[config.mk]
export PLATFORM = ihp-sg13g2
export DESIGN_NAME = binarize_bbox
export DESIGN_NICKNAME = d
export VERILOG_FILES = /design/src/rtl/binarize_bbox_pkg.sv /design/src/rtl/binarize_bbox_sync_edge_det.sv /design/src/rtl/binarize_bbox.sv
export SDC_FILE = /design/constraint.sdc
export NUM_CORES = 1
export LEC_CHECK = 0
export ABC_AREA = 1
export CAP_MARGIN = 5
export CORE_MARGIN = 20
export CORE_UTILIZATION = 60
export DETAILED_ROUTE_END_ITERATION = 6
export DONT_BUFFER_PORTS = 1
export PLACE_DENSITY_LB_ADDON = 0.12
export SETUP_SLACK_MARGIN = 0.5
export SLEW_MARGIN = 20
export SYNTH_ARGS = -nofsm -noshare
export SYNTH_HDL_FRONTEND = slang
export SYNTH_SLANG_ARGS = --single-unit
export TNS_END_PERCENT = 1
[constraint.sdc]
create_clock -name clk -period 2.29 [get_ports clk]
set_clock_uncertainty 0.1 [all_clocks]
set_input_delay 0.1145 -clock clk [delete_from_list [all_inputs] [get_ports clk]]
set_output_delay 0.1145 -clock clk [all_outputs]
set_load 0.01 [all_outputs]
[src/rtl/binarize_bbox_pkg.sv]
// Shared image-pipeline package.
// Holds the default coordinate widths, the gray pixel width and the
// state encoding of the bounding-box frame sequencer.
package binarize_bbox_pkg;

    localparam int DEF_X_W = 11;   // default column coordinate width
    localparam int DEF_Y_W = 11;   // default row coordinate width
    localparam int PIX_W   = 12;   // gray pixel / threshold width

    typedef enum logic [1:0] {
        ST_IDLE   = 2'd0,
        ST_ACTIVE = 2'd1,
        ST_REPORT = 2'd2
    } bbox_state_t;

endpackage

[src/rtl/binarize_bbox_sync_edge_det.sv]
// sync_edge_det: edge detector for a bundle of timing signals.
// Ports:
//   clk   - clock, rising edge
//   rst_n - synchronous active-low reset (history cleared to 0)
//   sig   - N level signals
//   rise  - 1 in the cycle a signal is 1 after being 0 the cycle before
//   fall  - 1 in the cycle a signal is 0 after being 1 the cycle before
// The pulses are formed from the live input and a registered copy of the
// previous cycle, so they line up with the pixel presented in the same
// cycle as the edge.
module sync_edge_det #(
    parameter int N = 2
) (
    input  logic         clk,
    input  logic         rst_n,
    input  logic [N-1:0] sig,
    output logic [N-1:0] rise,
    output logic [N-1:0] fall
);

    logic [N-1:0] prev_reg;

    always_ff @(posedge clk) begin
        if (!rst_n) begin
            prev_reg <= '0;
        end else begin
            prev_reg <= sig;
        end
    end

    generate
        for (genvar gi = 0; gi < N; gi++) begin : g_edge
            assign rise[gi] = sig[gi] & ~prev_reg[gi];
            assign fall[gi] = ~sig[gi] & prev_reg[gi];
        end
    endgenerate

endmodule

[src/rtl/binarize_bbox.sv]
// binarize_bbox: thresholds a gray pixel stream and reports, once per frame,
// the bounding box and population of the foreground pixels.
// Ports:
//   clk, iRST_n                         - clock, synchronous active-low reset
//   i_y_12b, i_h_sync, i_v_sync,
//   i_data_en                           - gray pixel stream with timing
//   i_threshold                         - threshold, latched on v_sync rise
//   o_bin, o_h_sync, o_v_sync, o_data_en- binarized stream, 1 cycle latency
//   o_x_min/o_x_max/o_y_min/o_y_max     - bounding box of the last frame
//   o_pix_count, o_box_found            - foreground count / non-empty flag
//   o_box_valid                         - one-cycle pulse on box update
module binarize_bbox
    import binarize_bbox_pkg::*;
#(
    parameter int X_W = DEF_X_W,
    parameter int Y_W = DEF_Y_W
) (
    input  logic                 clk,
    input  logic                 iRST_n,
    input  logic [PIX_W-1:0]     i_y_12b,
    input  logic                 i_h_sync,
    input  logic                 i_v_sync,
    input  logic                 i_data_en,
    input  logic [PIX_W-1:0]     i_threshold,
    output logic                 o_bin,
    output logic                 o_h_sync,
    output logic                 o_v_sync,
    output logic                 o_data_en,
    output logic [X_W-1:0]       o_x_min,
    output logic [X_W-1:0]       o_x_max,
    output logic [Y_W-1:0]       o_y_min,
    output logic [Y_W-1:0]       o_y_max,
    output logic [X_W+Y_W-1:0]   o_pix_count,
    output logic                 o_box_found,
    output logic                 o_box_valid
);

    localparam int C_W = X_W + Y_W;
    localparam logic [X_W-1:0] COL_SAT = '1;
    localparam logic [Y_W-1:0] ROW_SAT = '1;
    localparam logic [C_W-1:0] CNT_SAT = '1;

    // bit 0: v_sync, bit 1: data_en
    logic [1:0] edge_rise;
    logic [1:0] edge_fall;
    logic       vs_rise;
    logic       de_fall;

    sync_edge_det #(
        .N (2)
    ) u_edge (
        .clk   (clk),
        .rst_n (iRST_n),
        .sig   ({i_data_en, i_v_sync}),
        .rise  (edge_rise),
        .fall  (edge_fall)
    );

    assign vs_rise = edge_rise[0];
    assign de_fall = edge_fall[1];

    logic [PIX_W-1:0] thr_reg;
    logic [X_W-1:0]   col_reg;
    logic [Y_W-1:0]   row_reg;
    logic             fg;

    bbox_state_t      state_reg;
    logic [X_W-1:0]   run_x_min_reg, run_x_max_reg;
    logic [Y_W-1:0]   run_y_min_reg, run_y_max_reg;
    logic [C_W-1:0]   run_cnt_reg;

    logic [X_W-1:0]   base_x_min, base_x_max, x_min_next, x_max_next;
    logic [Y_W-1:0]   base_y_min, base_y_max, y_min_next, y_max_next;
    logic [C_W-1:0]   base_cnt, cnt_next;
    logic             run_has_fg;

    // The threshold register only moves on a v_sync rise, so the pixel in
    // that same cycle still uses the old frame's threshold.
    assign fg = i_data_en && (i_y_12b >= thr_reg);

    always_ff @(posedge clk) begin
        if (!iRST_n) begin
            thr_reg <= '0;
        end else if (vs_rise) begin
            thr_reg <= i_threshold;
        end
    end

    // Output stream pipeline: one register stage.
    always_ff @(posedge clk) begin
        if (!iRST_n) begin
            o_bin     <= 1'b0;
            o_h_sync  <= 1'b0;
            o_v_sync  <= 1'b0;
            o_data_en <= 1'b0;
        end else begin
            o_bin     <= fg;
            o_h_sync  <= i_h_sync;
            o_v_sync  <= i_v_sync;
            o_data_en <= i_data_en;
        end
    end

    // Current pixel coordinate is the counter value itself, so the first
    // pixel of a line is column 0 and the first line of a frame is row 0.
    always_ff @(posedge clk) begin
        if (!iRST_n) begin
            col_reg <= '0;
            row_reg <= '0;
        end else begin
            if (de_fall) begin
                col_reg <= '0;
            end else if (i_data_en && (col_reg != COL_SAT)) begin
                col_reg <= col_reg + 1'b1;
            end

            if (vs_rise) begin
                row_reg <= '0;
            end else if (de_fall && (row_reg != ROW_SAT)) begin
                row_reg <= row_reg + 1'b1;
            end
        end
    end

    // Next running values. In the report cycle the accumulators restart
    // from their empty values, but a foreground pixel arriving in that very
    // cycle already belongs to the new frame and must not be lost.
    always_comb begin
        base_x_min = run_x_min_reg;
        base_x_max = run_x_max_reg;
        base_y_min = run_y_min_reg;
        base_y_max = run_y_max_reg;
        base_cnt   = run_cnt_reg;
        if (state_reg == ST_REPORT) begin
            base_x_min = COL_SAT;
            base_x_max = '0;
            base_y_min = ROW_SAT;
            base_y_max = '0;
            base_cnt   = '0;
        end

        x_min_next = base_x_min;
        x_max_next = base_x_max;
        y_min_next = base_y_min;
        y_max_next = base_y_max;
        cnt_next   = base_cnt;
        if (fg) begin
            if (col_reg < base_x_min) x_min_next = col_reg;
            if (col_reg > base_x_max) x_max_next = col_reg;
            if (row_reg < base_y_min) y_min_next = row_reg;
            if (row_reg > base_y_max) y_max_next = row_reg;
            if (base_cnt != CNT_SAT)  cnt_next   = base_cnt + 1'b1;
        end
    end

    assign run_has_fg = (run_cnt_reg != '0);

    // Frame sequencer with registered box outputs.
    always_ff @(posedge clk) begin
        if (!iRST_n) begin
            state_reg     <= ST_IDLE;
            run_x_min_reg <= COL_SAT;
            run_x_max_reg <= '0;
            run_y_min_reg <= ROW_SAT;
            run_y_max_reg <= '0;
            run_cnt_reg   <= '0;
            o_x_min       <= '0;
            o_x_max       <= '0;
            o_y_min       <= '0;
            o_y_max       <= '0;
            o_pix_count   <= '0;
            o_box_found   <= 1'b0;
            o_box_valid   <= 1'b0;
        end else begin
            o_box_valid <= 1'b0;
            case (state_reg)
                ST_IDLE: begin
                    // Partial frame after reset: wait for a clean start.
                    if (vs_rise) state_reg <= ST_ACTIVE;
                end
                ST_ACTIVE: begin
                    run_x_min_reg <= x_min_next;
                    run_x_max_reg <= x_max_next;
                    run_y_min_reg <= y_min_next;
                    run_y_max_reg <= y_max_next;
                    run_cnt_reg   <= cnt_next;
                    if (vs_rise) state_reg <= ST_REPORT;
                end
                ST_REPORT: begin
                    o_x_min     <= run_has_fg ? run_x_min_reg : '0;
                    o_x_max     <= run_has_fg ? run_x_max_reg : '0;
                    o_y_min     <= run_has_fg ? run_y_min_reg : '0;
                    o_y_max     <= run_has_fg ? run_y_max_reg : '0;
                    o_pix_count <= run_cnt_reg;
                    o_box_found <= run_has_fg;
                    o_box_valid <= 1'b1;
                    run_x_min_reg <= x_min_next;
                    run_x_max_reg <= x_max_next;
                    run_y_min_reg <= y_min_next;
                    run_y_max_reg <= y_max_next;
                    run_cnt_reg   <= cnt_next;
                    state_reg     <= ST_ACTIVE;
                end
                default: state_reg <= ST_IDLE;
            endcase
        end
    end

endmodule
==> out/results.ini, run 1 <==
[worst_setup_path]
critPathLaunchType=flop
worstSetupEndpointType=flop
crit_buf_inv=5
crit_slowest_cell=dfrbpq_2
required_ps=2440
cp_common_cell=nand2_1
critical_path_peak_fanout=7
critical_path.top_delay_family=compound AO/OA/AOI/OAI gates
cp_cell_sequence=nand2_2 -> buf_8 -> nand2_1 -> inv_1 -> a22oi_1 -> inv_1 -> nand2_1 -> nand2_1 -> o21ai_1 -> nand2_1 -> nand2_1 -> nand2_1 -> a221oi_1 -> buf_2 -> buf_8 -> a21oi_2 -> o21ai_1 -> a21oi_1
slowest_delay_ps=210
path_class=flop to flop
cp.arrival_ps=2150

[clock_tree]
clkLatencyLatePin_ps=370
clk_path_buf_depth=3
cts_made_buffers=49
cts_root_buf=buf_8
path_clk_slew_ps=30
cts_sinks=174
tritoncts=built
htreeDepth=5

[synth]
avgSynthCellArea_um2=14.7
synth_cells=1157
synthFlopType=dfrbpq_1
synth_cell_types=36
ys_seq_elements=174
yosysWarningCount=1
synth-seq-area-share_pct=50.3
synth_area_um2=17000

[floorplan]
die_h_um=208
core.rowCount=43
start_util_pct=62.3
die-area_um2=43300
die_w_um=208
nWellTaps=0
io_pins=101
core_area_um2=27200

[power_and_ir_drop]
finalPower_mw=8.14
leakagePower_nw=513
ir_worst_vdd_mv=8.67
pwr-share-comb_pct=8.7
clockPowerShare_pct=37.8
p_seq_share_pct=53.5
power_density_nw_per_um2=389
intPower_mw=6.63
p_sw_mw=1.50
swShare_pct=18.5

[finish]
drive_gt1_share_pct=9.86
area_delta_synth_final_pct=23.5
post-route-util_pct=76.9
finalNetCount=1508
design_area_um2=20900
n_antenna_cell=0
fillers=1225

[global_route]
grt_max_degree=27
track_usage_pct=10.8
grt-ovfl-total=0
antenna_found_initial=0
grt_pass1_wl_mm=54.9
grt_pass1_vias=8481

[detailed_routing]
drc=0
drt-total-wl_mm=35.8
drt-pass1-iter-count=5
vias=8849
ant_nets=0
drt_iter0_markers=555
avgRoutedWirePerCell_um=24.0
via_per_inst=5.93

[sta]
max_freq_mhz=501
rsz0062_at_grt=true
period_share_pct=87.2
min_period_ps=2000
setup_viol=0
tns_ps=0
worst_pin_slew_ps=324
drv_fanout=1
finalMaxSlewViolations=0
hold_violations=0
relSlewSlack_pct=87.1

[hold_path]
hp-class=input port to flop

[placement]
gp_congestion=0.522
dpl_cell_area_um2=18200
hpwl_mm=25.5
portBuffers=0

[run]
maxCapViolCount=0

[run_status]
violations=max-fanout violations
outcome=finished, violations left

cell families (layout without fill, tap and decap cells):
kind of cell,Yosys count,in the layout,share of synthesized area (%)
xor+xnor,12,12,1.03
flops,174,174,50.3
simple gates,466,466,22.8
other cells,1,174,0.0428
buf+inv,206,367,8.67
compound gates,298,298,17.2
tightest hold or removal path, cell delays in order:
cell and delay [ps]:
nor2_1 30, inv_1 30, a21oi_1 60, nand2_2 80, nand3_1 80, a21o_1 110
worst paths after layout:
kind	cells after the start	slack [ps]	from	endpoint
hold reg to reg	2	210	thr_reg[10]$_SDFFE_PN0P_	thr_reg[10]$_SDFFE_PN0P_
hold / removal	6	70	i_y_12b[11]	run_x_min_reg[10]$_SDFFE_PN1P_
setup reg to reg	18	290	state_reg[1]$_SDFFE_PN0P_	run_y_max_reg[1]$_SDFFE_PN0P_
setup / recovery	18	290	state_reg[1]$_SDFFE_PN0P_	run_y_max_reg[1]$_SDFFE_PN0P_
area by class of cell:
type | instances | area, um^2 | area share, %
sequential | 174 | 8530 | 40.7
inverter | 133 | 760 | 3.63
clock inverter | 14 | 76.2 | 0.364
clock buffer | 49 | 1500 | 7.19
timing repair buffer | 171 | 1770 | 8.43
tie | 174 | 1260 | 6.03
multi-input combinational | 776 | 7040 | 33.6
through the flow:
stage | cells | setup WS [ps] | hold WS [ps]
after global placement | 1350 | 210 | 98.6
after global routing | 1491 | 193 | 76.9
after floorplan | 1330 | 598 | 97.6
final | 1491 | 294 | 72.9
after detailed placement | 1350 | 105 | 101
after CTS | 1476 | 401 | -239
cell usage in the layout (no fill, tap or decap), drive strengths merged:
cell         synthesis  layout
and3                 1       1
and2                 2       2
a21oi              115     115
nor2b               13      13
nand4                9       9
a221oi              12      12
dlygate4sd3          0      35
nand3b               1       1
xor2                 3       3
a22oi               63      63
and4                 2       2
nand2              170     170
nor2               151     151
inv                133     147
nor4                 9       9
o21ai              106     106
buf                 73     185
dfrbpq             174     174
nor3                37      37
xnor2                9       9
tiehi                1     174
a21o                 2       2
nand3               58      58
nand2b              13      13
Yosys cell counts, types with 12 or more instances:
cell,n,area [um^2]
inv_1,123,670
nand3_1,58,526
a21oi_1,110,998
a221oi_1,12,174
dfrbpq_1,174,8520
buf_2,13,118
a22oi_1,63,683
nor3_1,31,281
o21ai_1,106,962
buf_1,52,377
nand2_2,17,185
nand2_1,153,1110
nor2_1,146,1060
layer usage:
layer   up-vias  GRT usage [%]  wire [um]
Metal1     4498              -          -
Metal2     3985           28.8      19100
Metal3      362           15.7      14300
Metal4        4          0.321       2460
Metal5        -              0         17
repair_timing:
| item | CTS | global route |
|---|---|---|
| endpoints found under the setup margin | 85 | 127 |
| hold endpoints to repair | 66 | 11 |
| pin swaps | 13 | 20 |
| gates resized for setup | 35 | 15 |
| hold buffers | 34 | 1 |
| setup buffers | 29 | 10 |
power by group through the flow:
| stage | clock, mW | sequential [mW] | combinational, mW |
|---|---|---|---|
| 2_1_floorplan | 0 | 4.35 | 0.456 |
| 3_3_place_gp | 0 | 4.38 | 0.551 |
| 3_5_place_dp | 0 | 4.39 | 0.563 |
| 4_1_cts | 3.10 | 4.35 | 0.661 |
| 5_1_grt | 3.24 | 4.36 | 0.783 |
| 6_report | 3.08 | 4.35 | 0.708 |
Note: power is estimated with default switching activity, not from simulation.
==> inputs of run 2 (changes only) <==
--- a/config.mk
+++ b/config.mk
@@ -5,7 +5,6 @@
 export SDC_FILE = /design/constraint.sdc
 export NUM_CORES = 1
 export LEC_CHECK = 0
-export ABC_AREA = 1
 export CAP_MARGIN = 5
 export CORE_MARGIN = 20
 export CORE_UTILIZATION = 60
==> out/results.ini, run 2 <==
[placement]
gp_congestion=0.552  ; +5.8%
place_ws_ps=149  ; +43.7 ps
hpwl_mm=27.7  ; +8.5%
portBuffers=0  ; unchanged

[synth]
yosys-top-cells-count=174 x dfrbpq_1, 141 x nand2_1, 118 x nor2_1
yosysWarningCount=1  ; unchanged
synth-seq-area-share_pct=47.6  ; -2.7 points
synth_top_area_cell=dfrbpq_1
synth_top_area_share_pct=47.6  ; -2.7 points
synth_area_um2=17900  ; +5.6%
synthTopCellsByArea=dfrbpq_1 48%, a22oi_1 5.9%, nand2_1 5.7%
synth_cell_types=34  ; -5.6%
yosys.cell_count.top_type=dfrbpq_1
synthFlopType=dfrbpq_1
ys_seq_elements=174  ; unchanged
avgSynthCellArea_um2=14.8  ; +1.3%
synth_cells=1207  ; +4.3%

[worst_setup_path]
r2r_cells=19  ; +1
required_ps=2440  ; about the same
path_class=flop to flop
cp.arrival_ps=2100  ; -50 ps
critPathLaunchType=flop
critical_path_peak_fanout=8  ; +1
worstSetupEndpointType=flop

[power_and_ir_drop]
p_sw_mw=1.46  ; -3.2%
intPower_mw=6.57  ; -0.94%
power_density_nw_per_um2=369  ; -5.1%
p_seq_share_pct=54.2  ; +0.7 points
swShare_pct=18.1  ; -0.34 points
leakagePower_nw=559  ; +9.0%
clockPowerShare_pct=38.5  ; +0.7 points
ir_worst_vdd_mv=7.75  ; -11%
pwr-share-comb_pct=7.3  ; -1.4 points

[clock_tree]
clk_path_buf_depth=3  ; unchanged
cts_made_buffers=49  ; unchanged
clkLatencyLatePin_ps=380  ; about the same
path_clk_slew_ps=30  ; about the same
cts_root_buf=buf_8
cts_sinks=174  ; unchanged
tritoncts=built
htreeDepth=5  ; unchanged

[run_status]
violations=max-fanout violations
outcome=finished, violations left

[global_route]
antenna_found_initial=0  ; unchanged
grt_max_degree=17  ; -37%
grt_pass1_vias=9206  ; +8.5%
grt-ovfl-total=0  ; unchanged
grt_pass1_wl_mm=60.2  ; +9.8%
track_usage_pct=11.2  ; +0.37 points

[detailed_routing]
drt-total-wl_mm=39.1  ; +9.1%
drt-pass1-iter-count=4  ; -1
avgRoutedWirePerCell_um=25.4  ; +5.7%
wl_metal4_mm=2.65  ; +7.9%
drt_iter0_markers=635  ; +14%
via_per_inst=6.20  ; +4.5%
drc=0  ; unchanged
wl_metal3_mm=17.2  ; +21%
vias=9538  ; +7.8%
ant_nets=0  ; unchanged
drt-metal2-wl_mm=19.2  ; +0.57%

[floorplan]
io_pins=101  ; unchanged
nWellTaps=0  ; unchanged
die-area_um2=45300  ; +4.5%
die_w_um=213  ; +2.2%
core_area_um2=28700  ; +5.3%
die_h_um=213  ; +2.2%
start_util_pct=62.5  ; +0.23 points
core.rowCount=44  ; +2.3%

[sta]
rsz0062_at_grt=true
relSlewSlack_pct=87.2  ; +0.14 points
period_share_pct=85.1  ; -2.0 points
setup_viol=0  ; unchanged
max_freq_mhz=513  ; +2.4%
min_period_ps=1950  ; -46.4 ps
setup_slack_ps=340  ; +46.4 ps
worst_pin_slew_ps=320  ; -3.62 ps
tns_ps=0  ; unchanged
drv_fanout=1  ; unchanged
finalMaxSlewViolations=0  ; unchanged
hold_violations=0  ; unchanged

[finish]
multi_input_area_um2=7880  ; +12%
seq_area_um2=8540  ; +0.13%
final_common_cell=tiehi
area_delta_synth_final_pct=21.5
drive_gt1_share_pct=7.80  ; -2.1 points
final_cell_mix=174 x tiehi, 166 x dfrbpq_1, 153 x buf_1
fillers=1254  ; +2.4%
n_antenna_cell=0  ; unchanged
finalNetCount=1555  ; +3.1%

[run]
maxCapViolCount=0  ; unchanged

[hold_path]
hold_path_depth=3  ; -3
hp-class=input port to flop

==> run 2: repair_timing <==
item,4_1_cts,5_1_grt
endpoints found under the setup margin,102,114
hold buffers,25,0
setup buffers,31,41
hold endpoints to repair,44,0
gates cloned,0,0
resized for setup,28,34
pin swaps,13,20
==> run 2: path summary, 6_finish.rpt <==
check,slack [ps],to,from
worst max-delay path,340,run_x_min_reg[5]$_SDFFE_PN1P_,state_reg[0]$_SDFFE_PN0P_
worst min-delay path,110,run_cnt_reg[8]$_SDFFE_PN0P_,iRST_n
worst max register to register,340,run_x_min_reg[5]$_SDFFE_PN1P_,state_reg[0]$_SDFFE_PN0P_
worst min register to register,200,run_x_min_reg[3]$_SDFFE_PN1P_,run_x_min_reg[3]$_SDFFE_PN1P_
==> run 2: metal layers <==
metal	up-vias	share of wire [%]	GRT usage, %
Metal1	4786	-	-
Metal2	4308	49	27.6
Metal3	442	44	17.8
Metal4	2	6.8	0.462
Metal5	-	0.072	0
==> run 2: final cells by class <==
cell class / count / share of cell area [%]
multi-input combinational: 821 / 36.2
tie: 174 / 5.81
sequential: 174 / 39.3
clock inverter: 14 / 0.350
timing repair buffer: 221 / 9.32
inverter: 85 / 2.13
clock buffer: 49 / 6.91
==> run 2: stage by stage <==
stage          instance area [um^2]  std cells  total power, mW  utilization [%]  hold WS [ps]
5_1_grt                       21800       1538             8.28             75.9          98.3
6_report                      21800       1538             8.03             75.9           109
3_5_place_dp                  18900       1377             4.87             66.1           107
2_1_floorplan                 19200       1380             4.75                -           106
4_1_cts                       21300       1496             7.99             74.3          92.5
3_3_place_gp                  18900       1377             4.85             66.1           107
==> run 2: power by group through the flow <==
stage               clock [mW]  sequential [mW]  combinational (mW)
global route              3.27             4.36               0.646
floorplan                    0             4.32               0.427
global placement             0             4.38               0.471
detailed placement           0             4.38               0.481
CTS                       3.11             4.35               0.528
finish                    3.09             4.35               0.584
==> run 2: kinds of logic (layout without fill, tap and decap cells) <==
kind of cell | after synthesis | after routing | share of synthesized area [%]
buffers and inverters | 211 | 369 | 8.79
AO/OA/AOI/OAI | 313 | 313 | 18.4
flip-flops | 174 | 174 | 47.6
AND/OR/NAND/NOR | 481 | 481 | 22.9
other | 1 | 174 | 0.0405
XOR/XNOR | 24 | 24 | 1.95
multiplexers | 3 | 3 | 0.304
==> run 2: worst max-delay path, cell delays in order, from the launching register on <==
cell and delay, ps:
dfrbpq_2 190, buf_1 70, buf_1 60, buf_1 70
buf_1 80, buf_1 60, buf_1 60, buf_1 60
buf_1 70, buf_1 80, buf_1 70, buf_1 70
buf_1 70, buf_1 70, buf_1 70, and3_1 180
a21oi_1 130, buf_2 150, nand2_1 60, o21ai_1 40
